**config.mk**
```make
export PLATFORM = ihp-sg13g2
export DESIGN_NAME = spi_slave_byte_rx
export DESIGN_NICKNAME = d
export VERILOG_FILES = /design/src/rtl/spi_rx_pkg.sv /design/src/rtl/spi_sync_edge.sv /design/src/rtl/spi_slave_byte_rx.sv
export SDC_FILE = /design/constraint.sdc
export NUM_CORES = 1
export LEC_CHECK = 0
export BUFFER_PORTS_ARGS = -buffer_cell sg13g2_buf_2
export CAP_MARGIN = 40
export CORE_ASPECT_RATIO = 1.5
export CORE_UTILIZATION = 45
export CTS_BUF_LIST = sg13g2_buf_4 sg13g2_buf_8 sg13g2_buf_16
export DETAILED_ROUTE_END_ITERATION = 16
export GPL_TIMING_DRIVEN = 1
export PLACE_DENSITY_LB_ADDON = 0.2
export SKIP_CTS_REPAIR_TIMING = 1
export SYNTH_ARGS = -nofsm -noshare
export SYNTH_HDL_FRONTEND = slang
export SYNTH_HIERARCHICAL = 1
export SYNTH_SLANG_ARGS = --single-unit
```
**constraint.sdc**
```tcl
create_clock -name sysClk -period 1.85 [get_ports sysClk]
set_clock_uncertainty 0.15 [all_clocks]
set_input_delay 0.185 -clock sysClk [delete_from_list [all_inputs] [get_ports sysClk]]
set_output_delay 0.185 -clock sysClk [all_outputs]
set_load 0.005 [all_outputs]
```
**src/rtl/spi_rx_pkg.sv**
```systemverilog
// Shared types and constants for the SPI slave byte receiver.
package spi_rx_pkg;

  localparam int BYTE_W                  = 8;
  localparam int IDX_W                   = 4;
  localparam int BIT_CNT_W               = 3;
  localparam int DEFAULT_MAX_FRAME_BYTES = 9;

  typedef enum logic [1:0] {
    ST_IDLE     = 2'd0,
    ST_ACTIVE   = 2'd1,
    ST_OVERFLOW = 2'd2
  } rx_state_e;

  function automatic logic [IDX_W-1:0] sat_inc(input logic [IDX_W-1:0] value,
                                               input logic [IDX_W-1:0] limit);
    return (value >= limit) ? value : value + IDX_W'(1);
  endfunction

endpackage

```
**src/rtl/spi_sync_edge.sv**
```systemverilog
// Multi-stage synchroniser for one asynchronous input; rise/fall pulses come
// from the last stage compared against one extra registered copy.
module spi_sync_edge #(
  parameter int   SYNC_STAGES = 2,
  parameter logic RESET_VAL   = 1'b0
) (
  input  logic clk,
  input  logic rst_n,
  input  logic i_async,
  output logic o_sync,
  output logic o_rise,
  output logic o_fall
);

  logic [SYNC_STAGES-1:0] r_chain;
  logic                   r_prev;

  // NOTE: clocked state uses non-blocking assignments so every stage samples
  // the pre-edge value of its neighbour; blocking here would collapse the chain.
  always_ff @(posedge clk or negedge rst_n) begin
    if (!rst_n) begin
      r_chain <= {SYNC_STAGES{RESET_VAL}};
      r_prev  <= RESET_VAL;
    end else begin
      r_chain <= {r_chain[SYNC_STAGES-2:0], i_async};
      r_prev  <= r_chain[SYNC_STAGES-1];
    end
  end

  assign o_sync = r_chain[SYNC_STAGES-1];
  assign o_rise =  o_sync & ~r_prev;
  assign o_fall = ~o_sync &  r_prev;

endmodule

```
**src/rtl/spi_slave_byte_rx.sv**
```systemverilog
// SPI mode-0 slave byte receiver: oversamples SCK/CS_n/MOSI in sysClk, builds
// MSB-first bytes, flags frame boundaries/errors. Define SPI_SLAVE_TX_EN for MISO.
module spi_slave_byte_rx
  import spi_rx_pkg::*;
#(
  parameter int SYNC_STAGES     = 2,
  parameter int MAX_FRAME_BYTES = DEFAULT_MAX_FRAME_BYTES
) (
  input  logic              sysClk,
  input  logic              reset_n,
  input  logic              spi_sck,
  input  logic              spi_cs_n,
  input  logic              spi_mosi,
  output logic              spi_miso,
  output logic [BYTE_W-1:0] spi_byte,
  output logic              spi_input_valid,
  output logic [IDX_W-1:0]  byte_index,
  output logic              frame_start,
  output logic              frame_end,
  output logic              frame_error,
  input  logic [BYTE_W-1:0] tx_byte,
  input  logic              tx_load,
  output logic              tx_ready
);

  localparam logic [IDX_W-1:0]     MAX_BYTES  = IDX_W'(MAX_FRAME_BYTES);
  localparam logic [2:0]           SETTLE_CYC = 3'(SYNC_STAGES + 1);
  localparam logic [BIT_CNT_W-1:0] LAST_BIT   = '1;

  logic w_sck_s_unused, w_sck_rise_raw, w_sck_fall_raw;
  logic w_cs_s_unused,  w_cs_rise_raw,  w_cs_fall_raw;
  logic w_mosi_s, w_mosi_rise_unused, w_mosi_fall_unused;

  spi_sync_edge #(.SYNC_STAGES(SYNC_STAGES), .RESET_VAL(1'b0)) u_sync_sck (
    .clk(sysClk), .rst_n(reset_n), .i_async(spi_sck),
    .o_sync(w_sck_s_unused), .o_rise(w_sck_rise_raw), .o_fall(w_sck_fall_raw)
  );

  spi_sync_edge #(.SYNC_STAGES(SYNC_STAGES), .RESET_VAL(1'b1)) u_sync_cs (
    .clk(sysClk), .rst_n(reset_n), .i_async(spi_cs_n),
    .o_sync(w_cs_s_unused), .o_rise(w_cs_rise_raw), .o_fall(w_cs_fall_raw)
  );

  spi_sync_edge #(.SYNC_STAGES(SYNC_STAGES), .RESET_VAL(1'b0)) u_sync_mosi (
    .clk(sysClk), .rst_n(reset_n), .i_async(spi_mosi),
    .o_sync(w_mosi_s), .o_rise(w_mosi_rise_unused), .o_fall(w_mosi_fall_unused)
  );

  // Edge pulses are ignored until the chains have flushed their reset values,
  // so a CS_n already low at reset release never looks like a fresh fall.
  logic [2:0] r_settle;
  logic       w_settled;

  always_ff @(posedge sysClk or negedge reset_n) begin
    if (!reset_n)                   r_settle <= '0;
    else if (r_settle != SETTLE_CYC) r_settle <= r_settle + 3'd1;
  end

  assign w_settled = (r_settle == SETTLE_CYC);

  logic w_sck_rise, w_sck_fall, w_cs_rise, w_cs_fall;
  assign w_sck_rise = w_sck_rise_raw & w_settled;
  assign w_sck_fall = w_sck_fall_raw & w_settled;
  assign w_cs_rise  = w_cs_rise_raw  & w_settled;
  assign w_cs_fall  = w_cs_fall_raw  & w_settled;

  rx_state_e            r_state,     w_state_nxt;
  logic [BIT_CNT_W-1:0] r_bit_cnt,   w_bit_cnt_nxt;
  logic [BYTE_W-1:0]    r_shift,     w_shift_nxt;
  logic [IDX_W-1:0]     r_byte_cnt,  w_byte_cnt_nxt;
  logic [IDX_W-1:0]     r_done_idx,  w_done_idx_nxt;
  logic                 r_byte_done, w_byte_done_nxt;
  logic                 r_end_pend,  w_end_pend_nxt;
  logic                 w_start_nxt, w_end_nxt, w_err_nxt;

  always_ff @(posedge sysClk or negedge reset_n) begin
    if (!reset_n) begin
      r_state     <= ST_IDLE;
      r_bit_cnt   <= '0;
      r_shift     <= '0;
      r_byte_cnt  <= '0;
      r_done_idx  <= '0;
      r_byte_done <= 1'b0;
      r_end_pend  <= 1'b0;
    end else begin
      r_state     <= w_state_nxt;
      r_bit_cnt   <= w_bit_cnt_nxt;
      r_shift     <= w_shift_nxt;
      r_byte_cnt  <= w_byte_cnt_nxt;
      r_done_idx  <= w_done_idx_nxt;
      r_byte_done <= w_byte_done_nxt;
      r_end_pend  <= w_end_pend_nxt;
    end
  end

  // NOTE: every signal driven here is given a default first; any path that
  // leaves one unassigned would infer a latch.
  always_comb begin
    w_state_nxt     = r_state;
    w_bit_cnt_nxt   = r_bit_cnt;
    w_shift_nxt     = r_shift;
    w_byte_cnt_nxt  = r_byte_cnt;
    w_done_idx_nxt  = r_done_idx;
    w_byte_done_nxt = 1'b0;
    w_end_pend_nxt  = r_end_pend;
    w_start_nxt     = 1'b0;
    w_end_nxt       = 1'b0;
    w_err_nxt       = 1'b0;

    unique case (r_state)
      ST_IDLE: begin
        if (w_cs_fall) begin
          w_start_nxt    = 1'b1;
          w_bit_cnt_nxt  = '0;
          w_byte_cnt_nxt = '0;
          w_shift_nxt    = '0;
          w_end_pend_nxt = 1'b0;
          w_state_nxt    = ST_ACTIVE;
        end
      end

      ST_ACTIVE: begin
        if (r_end_pend) begin
          // Deferred close: wait until the final byte has been strobed.
          if (!r_byte_done) begin
            w_end_nxt      = 1'b1;
            w_end_pend_nxt = 1'b0;
            w_state_nxt    = ST_IDLE;
          end
        end else begin
          if (w_sck_rise) begin
            if (r_byte_cnt == MAX_BYTES) begin
              w_state_nxt = ST_OVERFLOW;
            end else begin
              w_shift_nxt   = {r_shift[BYTE_W-2:0], w_mosi_s};
              w_bit_cnt_nxt = r_bit_cnt + BIT_CNT_W'(1);
              if (r_bit_cnt == LAST_BIT) begin
                w_byte_done_nxt = 1'b1;
                w_done_idx_nxt  = r_byte_cnt;
                w_byte_cnt_nxt  = sat_inc(r_byte_cnt, MAX_BYTES);
              end
            end
          end
          if (w_cs_rise) begin
            if (w_byte_done_nxt) begin
              w_end_pend_nxt = 1'b1;
            end else begin
              w_end_nxt     = 1'b1;
              w_err_nxt     = (w_bit_cnt_nxt != '0) || (w_state_nxt == ST_OVERFLOW);
              w_bit_cnt_nxt = '0;
              w_state_nxt   = ST_IDLE;
            end
          end
        end
      end

      ST_OVERFLOW: begin
        if (w_cs_rise) begin
          w_end_nxt     = 1'b1;
          w_err_nxt     = 1'b1;
          w_bit_cnt_nxt = '0;
          w_state_nxt   = ST_IDLE;
        end
      end

      default: w_state_nxt = ST_IDLE;
    endcase
  end

  always_ff @(posedge sysClk or negedge reset_n) begin
    if (!reset_n) begin
      spi_byte        <= '0;
      spi_input_valid <= 1'b0;
      byte_index      <= '0;
      frame_start     <= 1'b0;
      frame_end       <= 1'b0;
      frame_error     <= 1'b0;
    end else begin
      spi_input_valid <= r_byte_done;
      if (r_byte_done) begin
        spi_byte   <= r_shift;
        byte_index <= r_done_idx;
      end
      frame_start <= w_start_nxt;
      frame_end   <= w_end_nxt;
      frame_error <= w_err_nxt;
    end
  end

`ifdef SPI_SLAVE_TX_EN
  logic [BYTE_W-1:0]    r_tx_hold;
  logic [BYTE_W-1:0]    r_tx_shift;
  logic [BIT_CNT_W-1:0] r_tx_bits;
  logic                 r_tx_full;
  logic                 w_tx_accept, w_tx_xfer, w_tx_leave;

  assign w_tx_accept = tx_load && !r_tx_full;
  // Byte boundaries: frame start, and the 8th SCK fall of every byte.
  assign w_tx_xfer   = ((r_state == ST_IDLE) && w_cs_fall) ||
                       ((r_state == ST_ACTIVE) && w_sck_fall && (r_tx_bits == LAST_BIT));
  assign w_tx_leave  = (r_state != ST_IDLE) && (w_state_nxt == ST_IDLE);

  always_ff @(posedge sysClk or negedge reset_n) begin
    if (!reset_n) begin
      r_tx_hold  <= '0;
      r_tx_shift <= '0;
      r_tx_bits  <= '0;
      r_tx_full  <= 1'b0;
    end else begin
      if (w_tx_accept) r_tx_hold <= tx_byte;

      if (w_tx_accept)    r_tx_full <= 1'b1;
      else if (w_tx_xfer) r_tx_full <= 1'b0;

      if (w_tx_leave) begin
        r_tx_shift <= '0;
        r_tx_bits  <= '0;
      end else if (w_tx_xfer) begin
        r_tx_shift <= r_tx_full ? r_tx_hold : '0;
        r_tx_bits  <= '0;
      end else if ((r_state == ST_ACTIVE) && w_sck_fall) begin
        r_tx_shift <= {r_tx_shift[BYTE_W-2:0], 1'b0};
        r_tx_bits  <= r_tx_bits + BIT_CNT_W'(1);
      end
    end
  end

  assign spi_miso = r_tx_shift[BYTE_W-1];
  assign tx_ready = ~r_tx_full;
`else
  logic w_tx_unused;
  assign w_tx_unused = ^{tx_byte, tx_load, w_sck_fall};
  assign spi_miso    = 1'b0;
  assign tx_ready    = 1'b0;
`endif

endmodule

```
==> impl_results.md, run 1 <==
* Via count at 1447
* Fin util at 0.521
* Die height at 149 um
* Port bufs at 20
* H-tree levels at 3
* Wire per inst at 25.0 um
* Kind of critical path: register to register
* Worst slew pin tran at 0.294 ns
* Initial antenna violation count at 0
* Synth Cell Area at 3920 um2
* First-pass GRT wire length at 9360 um
* CTS root buf: buf_4
* DRC at 0
* Filler Cell Count at 451
* DP HPWL at 4310 um
* Slew HR at 0.883
* RR Startpoint: r_state[0]$_DFFE_PN0P_
* Status: complete, no violations
* CP endpoint kind: register
* Crit path max fanout at 8
* Critical Path AT at 1.54 ns
* PwrDens at 532 nW/um2
* Core area at 8310 um2
* Final count of hold timing violations at 0
* Die area at 16600 um2
* CTS tree: done
* Largest stage delay, worst path at 0.26 ns
* Die width at 111 um
* Leakage at 272 nW
* Synthesis-to-finish area growth at 10.6%
* Hold Crit Class: primary input to asynchronous set/reset pin
* Reg-to-Reg End: r_shift[1]$_DFFE_PN0P_
* Number of global-route vias before repair at 1466
* N_taps at 0
* GP Congestion at 0.452
* Largest net degree at the start of global routing at 9
* Drt pass-1 iters at 4
* Place WS at 0.301 ns
* Worst path top cell family by delay: simple AND/OR/NAND/NOR gates
* # rows at 29
* Max Slew Vio Count at 0
* Drt via density at 6.35
* Reg2reg setup slack at 0.27 ns
* Worst path buffer plus inverter count at 0
* Max clock buf depth at 2
* Most common cell after layout, fill and taps aside: dfrbpq_1
* Most used cell, CP: nor2b_1
* Clk pin slew, worst setup/hold paths at 0.05 ns
* Critical Path RT at 1.81 ns
* Crit share post-route at 0.854
* CP max stage cell: dfrbpq_1
* Worst vdd ir at 3360 uV
* Setup tns final at 0 ns
* Initial DRC Count at 99
* Worst skew pair latency at 0.23 ns
* Synth Instances at 184
* Endpoints failing setup at 0
* Routed WL at 5700 um
* Fmax achieved at 633 MHz
* Post-detailed-route count of antenna-violating nets at 0
* Diodes inserted at 0
* Fin nets at 238
* Gr usage total at 0.0516
* I/O pins at 32
* R2R depth at 5
* Final WS setup at 0.270 ns
* CP cell instances: nor2b_1 -> nor2b_1 -> nor2_2 -> or2_1 -> mux2_1
* Gr ovfl total at 0
* Max-fanout violation count at 0
* Design area at 4330 um2
* Num Clock Sinks at 50
* Layout cell share with drive strength beyond 1 at 0.154
* RSZ-0062 raised after global routing: no
* Crit path launch type: register
* Final worst path period need at 1.58 ns
* Synth Area per Inst at 21.3 um2
* Maxcap violations at 0
* Most frequent cells in the layout: dfrbpq_1, mux2_1, buf_2
* Initial Utilization at 0.472
* CTS Buf Count at 9
* Placed cell area at 4120 um2
* Ys Warns at 6
final cells by class:
class,count,area [um2],share of cell area
inverter,11,59.9,0.0138
clock buffer,9,131,0.0301
tie,2,14.5,0.00335
clock inverter,6,32.7,0.00753
multi-input combinational,116,1340,0.308
sequential,50,2450,0.565
timing repair buffer,34,310,0.0716
report_power, final:
part	switching (mW)	internal, mW
registers	0.0460	1.55
logic	0.157	0.131
clock network	0.230	0.189
total	0.433	1.87
per-stage QoR:
step | cells | total power [mW] | hold slack [ns]
after floorplan | 185 | 1.84 | 0.0336
after global placement | 210 | 1.88 | 0.0344
after detailed placement | 210 | 1.90 | 0.0361
after CTS | 225 | 2.31 | -0.119
after global routing | 228 | 2.40 | 0.0333
final | 228 | 2.30 | 0.0429
metal layers:
metal / global-route usage / wire [um] / vias up
Metal5: 0 / 0 / -
Metal4: 0 / 203 / 0
Metal3: 0.0691 / 2180 / 38
Metal2: 0.148 / 3320 / 647
Metal1: - / - / 762
worst max-delay path by stage:
stage | depth (start not counted) | startpoint | endpoint | slack [ns]
6_report | 5 | r_state[0]$_DFFE_PN0P_ | r_shift[1]$_DFFE_PN0P_ | 0.27
5_1_grt | 5 | r_settle[0]$_DFFE_PN0P_ | r_shift[1]$_DFFE_PN0P_ | 0.15
4_1_cts | 5 | r_state[0]$_DFFE_PN0P_ | r_shift[1]$_DFFE_PN0P_ | 0.28
3_5_place_dp | 5 | r_state[0]$_DFFE_PN0P_ | r_shift[1]$_DFFE_PN0P_ | 0.30
3_3_place_gp | 5 | r_state[0]$_DFFE_PN0P_ | r_shift[0]$_DFFE_PN0P_ | 0.34
2_1_floorplan | 6 | u_sync_cs/r_chain[1]$_DFF_PN1_ | r_byte_cnt[1]$_DFFE_PN0P_ | 0.47
state kept, by name, indices dropped and copies added (netlist names):
signal and cells:
frame_start 1, spi_byte 8, byte_index 4, u_sync_cs/r_chain 2, u_sync_sck/r_prev 1, frame_error 1
r_end_pend 1, u_sync_sck/r_chain 2, r_bit_cnt 3, r_settle 3, r_byte_done 1, r_done_idx 4
r_state 2, u_sync_cs/r_prev 1, r_byte_cnt 4, u_sync_mosi/r_chain 2, r_shift 8, spi_input_valid 1
frame_end 1
No activity file was read; power rests on OpenSTA's default activity.
==> run 2, diff against run 1 <==
--- a/config.mk
+++ b/config.mk
@@ -12,6 +12,7 @@
 export CTS_BUF_LIST = sg13g2_buf_4 sg13g2_buf_8 sg13g2_buf_16
 export DETAILED_ROUTE_END_ITERATION = 16
 export GPL_TIMING_DRIVEN = 1
+export HOLD_SLACK_MARGIN = 0.15
 export PLACE_DENSITY_LB_ADDON = 0.2
 export SKIP_CTS_REPAIR_TIMING = 1
 export SYNTH_ARGS = -nofsm -noshare
==> run 2 against run 1 <==
  * Final area increased by 2.3%
  * Critical path type unchanged
  * First-iteration DRC count decreased by 12%
  * Sequential power about the same
  * Utilization increased by 1.2 points
  * Global-route usage unchanged
  * Combinational power increased by 3%
  * Clock-buffer cell count unchanged
  * Worst hold slack improved by 0.12 ns
  * Flip-flop and latch count unchanged
  * Sequential share of layout area decreased by 1.2 points
  * Highest routed layer unchanged
  * Worst setup slack improved by 0.0021 ns
==> impl_results.md, run 2 (synthesis gave the netlist of run 1 again) <==
* Status: complete, no violations (unchanged)
* N_taps at 0 (unchanged)
* Num Clock Sinks at 50 (unchanged)
* Reg2reg setup slack at 0.27 ns (about the same)
* Initial Utilization at 0.472 (unchanged)
* Maxcap violations at 0 (unchanged)
* Die width at 111 um (unchanged)
* Fin nets at 244 (was 238)
* Wire per inst at 24.6 um (was 25.0 um)
* Placed cell area at 4120 um2 (unchanged)
* Die height at 149 um (unchanged)
* CTS root buf: buf_4 (unchanged)
* Die area at 16600 um2 (unchanged)
* Fmax achieved at 634 MHz (was 633 MHz)
* Clk pin slew, worst setup/hold paths at 0.05 ns (about the same)
* H-tree levels at 3 (unchanged)
* Port bufs at 20 (unchanged)
* Gr usage total at 0.0516 (unchanged)
* Number of global-route vias before repair at 1466 (unchanged)
* Reg-to-Reg End: r_shift[1]$_DFFE_PN0P_ (unchanged)
* Drt pass-1 iters at 4 (unchanged)
* Crit share post-route at 0.853 (was 0.854)
* Max Slew Vio Count at 0 (unchanged)
* Setup tns final at 0 ns (unchanged)
* First-pass GRT wire length at 9360 um (unchanged)
* RSZ-0062 raised after global routing: no (unchanged)
* Initial antenna violation count at 0 (unchanged)
* Most common cell after layout, fill and taps aside: dfrbpq_1 (unchanged)
* Max clock buf depth at 2 (unchanged)
* Drt via density at 6.31 (was 6.35)
* Largest regs: r_shift: 8 flops, spi_byte: 8 flops (unchanged)
* Crit path from: r_state[0]$_DFFE_PN0P_ (unchanged)
* Critical Path RT at 1.81 ns (about the same)
* Worst slew pin tran at 0.308 ns (was 0.294 ns)
* Slew HR at 0.877 (was 0.883)
* Crit path launch type: register (unchanged)
* Critical Path AT at 1.54 ns (about the same)
* DP Cell Count at 210 (unchanged)
* # rows at 29 (unchanged)
* Largest net degree at the start of global routing at 9 (unchanged)
* R2R depth at 5 (unchanged)
* Final count of hold timing violations at 0 (unchanged)
* CP endpoint kind: register (unchanged)
* Worst skew pair latency at 0.23 ns (about the same)
* Max-fanout violation count at 0 (unchanged)
* Non-filler cells, final at 234 (was 228)
* CTS Buf Count at 9 (unchanged)
* Gr ovfl total at 0 (unchanged)
* Routed WL at 5750 um (was 5700 um)
* Final worst path period need at 1.58 ns (about the same)
* Diodes inserted at 0 (unchanged)
* Worst setup endpoint: r_shift[1]$_DFFE_PN0P_ (unchanged)
* Initial DRC Count at 87 (was 99)
* Kind of critical path: register to register (unchanged)
* Hold Crit Class: register to register (was primary input to asynchronous set/reset pin)
* RR Startpoint: r_state[0]$_DFFE_PN0P_ (unchanged)
* Design area at 4430 um2 (was 4330 um2)
* PwrDens at 522 nW/um2 (was 532 nW/um2)
* DRC at 0 (unchanged)
* Via count at 1476 (was 1447)
* Place WS at 0.301 ns (unchanged)
* I/O pins at 32 (unchanged)
* DP HPWL at 4310 um (unchanged)
* Layout cell share with drive strength beyond 1 at 0.150 (was 0.154)
* Crit path max fanout at 8 (unchanged)
* CTS tree: done (unchanged)
* Endpoints failing setup at 0 (unchanged)
* GP Congestion at 0.452 (unchanged)
* Post-detailed-route count of antenna-violating nets at 0 (unchanged)
* Worst vdd ir at 3370 uV (was 3360 uV)
* Fin util at 0.533 (was 0.521)
* Synthesis-to-finish area growth at 13.0% (was 10.6%)
* Leakage at 268 nW (was 272 nW)
* Most frequent cells in the layout: dfrbpq_1, mux2_1, buf_2 (unchanged)
* Core area at 8310 um2 (unchanged)
* Final WS setup at 0.272 ns (was 0.270 ns)
[run 2: cell count changes in the layout (fill, tap and decap cells not counted), sizes merged]
cell,before,now
dlygate4sd3,3,9
[run 2: worst max-delay path: stages (launching register included)]
cell and delay, ns:
dfrbpq_1 0.26, nor2b_1 0.22, nor2b_1 0.26, nor2_2 0.13
or2_1 0.26, mux2_1 0.18
[run 2: worst min-delay path by stage]
| stage | startpoint | to | slack (ns) | cells past startpoint |
|---|---|---|---|---|
| 4_1_cts | spi_sck | u_sync_sck/r_chain[0]$_DFF_PN0_ | -0.12 | 1 |
| 2_1_floorplan | u_sync_cs/r_chain[0]$_DFF_PN1_ | u_sync_cs/r_chain[1]$_DFF_PN1_ | 0.03 | 0 |
| 3_5_place_dp | u_sync_sck/r_chain[0]$_DFF_PN0_ | u_sync_sck/r_chain[1]$_DFF_PN0_ | 0.04 | 0 |
| 3_3_place_gp | u_sync_mosi/r_chain[0]$_DFF_PN0_ | u_sync_mosi/r_chain[1]$_DFF_PN0_ | 0.03 | 0 |
| 5_1_grt | r_done_idx[1]$_DFFE_PN0P_ | r_done_idx[1]$_DFFE_PN0P_ | 0.19 | 1 |
| 6_report | r_settle[2]$_DFFE_PN0P_ | r_settle[2]$_DFFE_PN0P_ | 0.17 | 1 |
[run 2: stage by stage]
stage                     hold slack [ns]  power, mW
after floorplan                    0.0336       1.84
after global placement             0.0344       1.88
after detailed placement           0.0361       1.90
after CTS                          -0.119       2.31
after global routing                0.188       2.41
final                               0.166       2.31
[run 2: routing by layer]
metal / share of wire / routed length [um] / up-vias / track usage
Metal5: 0 / 0 / - / 0
Metal4: 0.027 / 156 / 0 / 0
Metal3: 0.38 / 2190 / 38 / 0.0691
Metal2: 0.59 / 3400 / 663 / 0.148
Metal1: - / - / 775 / -
[run 2: power breakdown]
| part | internal (mW) | switching [mW] |
|---|---|---|
| registers | 1.55 | 0.0460 |
| clock network | 0.189 | 0.232 |
| logic | 0.137 | 0.159 |
| total | 1.88 | 0.437 |
[run 2: area by class of cell]
cell class	count	area, um2
Sequential cell	50	2450
Inverter	11	59.9
Clock inverter	6	32.7
Tie cell	2	14.5
Timing Repair Buffer	40	408
Multi-Input combinational cell	116	1340
Fill cell	447	3880
Clock buffer	9	131
==> run 3, diff against run 2 <==
--- a/config.mk
+++ b/config.mk
@@ -5,6 +5,7 @@
 export SDC_FILE = /design/constraint.sdc
 export NUM_CORES = 1
 export LEC_CHECK = 0
+export ABC_AREA = 1
 export BUFFER_PORTS_ARGS = -buffer_cell sg13g2_buf_2
 export CAP_MARGIN = 40
 export CORE_ASPECT_RATIO = 1.5
==> run 3 against run 2 <==
  * Area after synthesis down 2.0%
  * Combinational power increased by 10%
  * Critical path depth rose by 2
  * Die area decreased by 1.4%
  * Routed wire length shrank 6.1%
  * Sequential share of layout area increased by 0.50 points
  * Clock power about the same
  * Synthesized cell count rose by 11%
  * Clock-buffer cell count stayed put
  * Largest power group unchanged
  * First-iteration DRC count shrank 1.1%
==> impl_results.md, run 3 <==
* Status: complete, no violations (unchanged)
* Crit path launch type: register (unchanged)
* Worst slew pin tran at 0.270 ns (was 0.308 ns)
* Endpoints failing setup at 0 (unchanged)
* I/O pins at 32 (unchanged)
* Gr ovfl total at 0 (unchanged)
* N_taps at 0 (unchanged)
* Die width at 110 um (was 111 um)
* Worst skew pair latency at 0.24 ns (was 0.23 ns)
* Tot Pwr at 2.41 mW (was 2.31 mW)
* CTS root buf: buf_4 (unchanged)
* Drt via density at 5.53 (was 6.31)
* CTS tree: done (unchanged)
* Gr usage total at 0.0495 (was 0.0516)
* Most frequent cells in the layout: dfrbpq_1, nand2_1, inv_1 (was dfrbpq_1, mux2_1, buf_2)
* Num Clock Sinks at 50 (unchanged)
* # rows at 29 (unchanged)
* Drt pass-1 iters at 4 (unchanged)
* Metal4 wire length at 136 um (was 156 um)
* Post-detailed-route count of antenna-violating nets at 0 (unchanged)
* Crit share post-route at 0.739 (was 0.853)
* Port bufs at 20 (unchanged)
* Max clock buf depth at 2 (unchanged)
* Die area at 16400 um2 (was 16600 um2)
* Via count at 1420 (was 1476)
* First-pass GRT wire length at 8670 um (was 9360 um)
* Synthesis-to-finish area growth at 14.3% (was 13.0%)
* DR WL Metal3 at 2130 um (was 2190 um)
* Ys Warns at 6 (unchanged)
* Initial antenna violation count at 0 (unchanged)
* Leakage at 259 nW (was 268 nW)
* DRC at 0 (unchanged)
* Fin nets at 267 (was 244)
* Crit path max fanout at 6 (was 8)
* Critical Path AT at 1.34 ns (was 1.54 ns)
* Core area at 8210 um2 (was 8310 um2)
* DP HPWL at 3990 um (was 4310 um)
* Critical Path RT at 1.82 ns (was 1.81 ns)
* GP Congestion at 0.454 (was 0.452)
* Max-fanout violation count at 0 (unchanged)
* Fmax achieved at 731 MHz (was 634 MHz)
* Synth Instances at 204 (was 184)
* Layout cell share with drive strength beyond 1 at 0.152 (was 0.150)
* Largest net degree at the start of global routing at 9 (unchanged)
* RSZ-0062 raised after global routing: no (unchanged)
* Setup tns final at 0 ns (unchanged)
* Clk pin slew, worst setup/hold paths at 0.05 ns (about the same)
* PwrDens at 548 nW/um2 (was 522 nW/um2)
* Slew HR at 0.892 (was 0.877)
* CTS Buf Count at 9 (unchanged)
* Worst vdd ir at 4210 uV (was 3370 uV)
* Number of global-route vias before repair at 1455 (was 1466)
* Wire per inst at 21.0 um (was 24.6 um)
* CP endpoint kind: register (unchanged)
* Diodes inserted at 0 (unchanged)
* H-tree levels at 3 (unchanged)
* Maxcap violations at 0 (unchanged)
* Initial Utilization at 0.468 (was 0.472)
* Synth Area per Inst at 18.8 um2 (was 21.3 um2)
* Routed WL at 5390 um (was 5750 um)
* Kind of critical path: register to register (unchanged)
* Hold Crit Class: register to register (unchanged)
* Max Slew Vio Count at 0 (unchanged)
* Largest regs: r_shift: 8 flops, spi_byte: 8 flops (unchanged)
* Reg2reg setup slack at 0.48 ns (was 0.27 ns)
* Final worst path period need at 1.37 ns (was 1.58 ns)
* Synth Cell Area at 3840 um2 (was 3920 um2)
* Die height at 148 um (was 149 um)
* Metal2 wire length at 3130 um (was 3400 um)
* Final count of hold timing violations at 0 (unchanged)
* Initial DRC Count at 86 (was 87)
* Most common cell after layout, fill and taps aside: dfrbpq_1 (unchanged)
## run 3: changes by cell type in the layout (fill, tap and decap cells not counted), moves of 4 or more
cell / delta
inv_1: +5
nor2b_1: -4
nor3_1: -4
o21ai_1: +12
nand2_1: +39
and2_1: -9
mux2_1: -10
nor2_1: +6
a21oi_1: -8
## run 3: cell type report
class / count / area (um2)
Clock buffer: 9 / 131
Clock inverter: 6 / 32.7
Fill cell: 469 / 3820
Inverter: 19 / 112
Multi-Input combinational cell: 129 / 1230
Sequential cell: 50 / 2450
Tie cell: 2 / 14.5
Timing Repair Buffer: 42 / 423
## run 3: report_power, final
group / switching (mW) / internal [mW]
registers: 0.0584 / 1.60
clock network: 0.230 / 0.189
logic: 0.207 / 0.119
total: 0.496 / 1.91
## run 3: critical path: stages (launching register included)
cell	delay [ns]
dfrbpq_1	0.19
inv_2	0.03
nor2_2	0.04
inv_1	0.04
nor3_2	0.16
nand3_1	0.23
nor2_2	0.21
mux2_1	0.20
## run 3: per-layer routing
metal	vias to the layer above	share of wire	GRT usage
Metal1	796	-	-
Metal2	605	0.58	0.136
Metal3	19	0.39	0.0711
Metal4	0	0.025	0
Metal5	-	0	0
## run 3: per-stage QoR
| step | instances | util | setup slack [ns] | hold WS (ns) | instance area [um2] |
|---|---|---|---|---|---|
| final | 257 | 0.535 | 0.482 | 0.152 | 4390 |
| after global routing | 257 | 0.535 | 0.339 | 0.173 | 4390 |
| after CTS | 248 | 0.517 | 0.454 | -0.131 | 4250 |
| after detailed placement | 233 | 0.497 | 0.482 | 0.0356 | 4080 |
| after global placement | 233 | 0.497 | 0.473 | 0.0344 | 4080 |
| after floorplan | 205 | - | 0.673 | 0.0336 | 3850 |
## run 3: final timing paths
kind | start | endpoint | cells past startpoint
max reg2reg | u_sync_sck/r_chain[1]$_DFF_PN0_ | r_done_idx[1]$_DFFE_PN0P_ | 7
min reg2reg | r_shift[7]$_DFFE_PN0P_ | r_shift[7]$_DFFE_PN0P_ | 2
max | u_sync_sck/r_chain[1]$_DFF_PN0_ | r_done_idx[1]$_DFFE_PN0P_ | 7
min | r_shift[7]$_DFFE_PN0P_ | r_shift[7]$_DFFE_PN0P_ | 2
max in group asynchronous | reset_n | spi_byte[5]$_DFFE_PN0P_ | 4
min in group asynchronous | reset_n | r_settle[2]$_DFFE_PN0P_ | 2
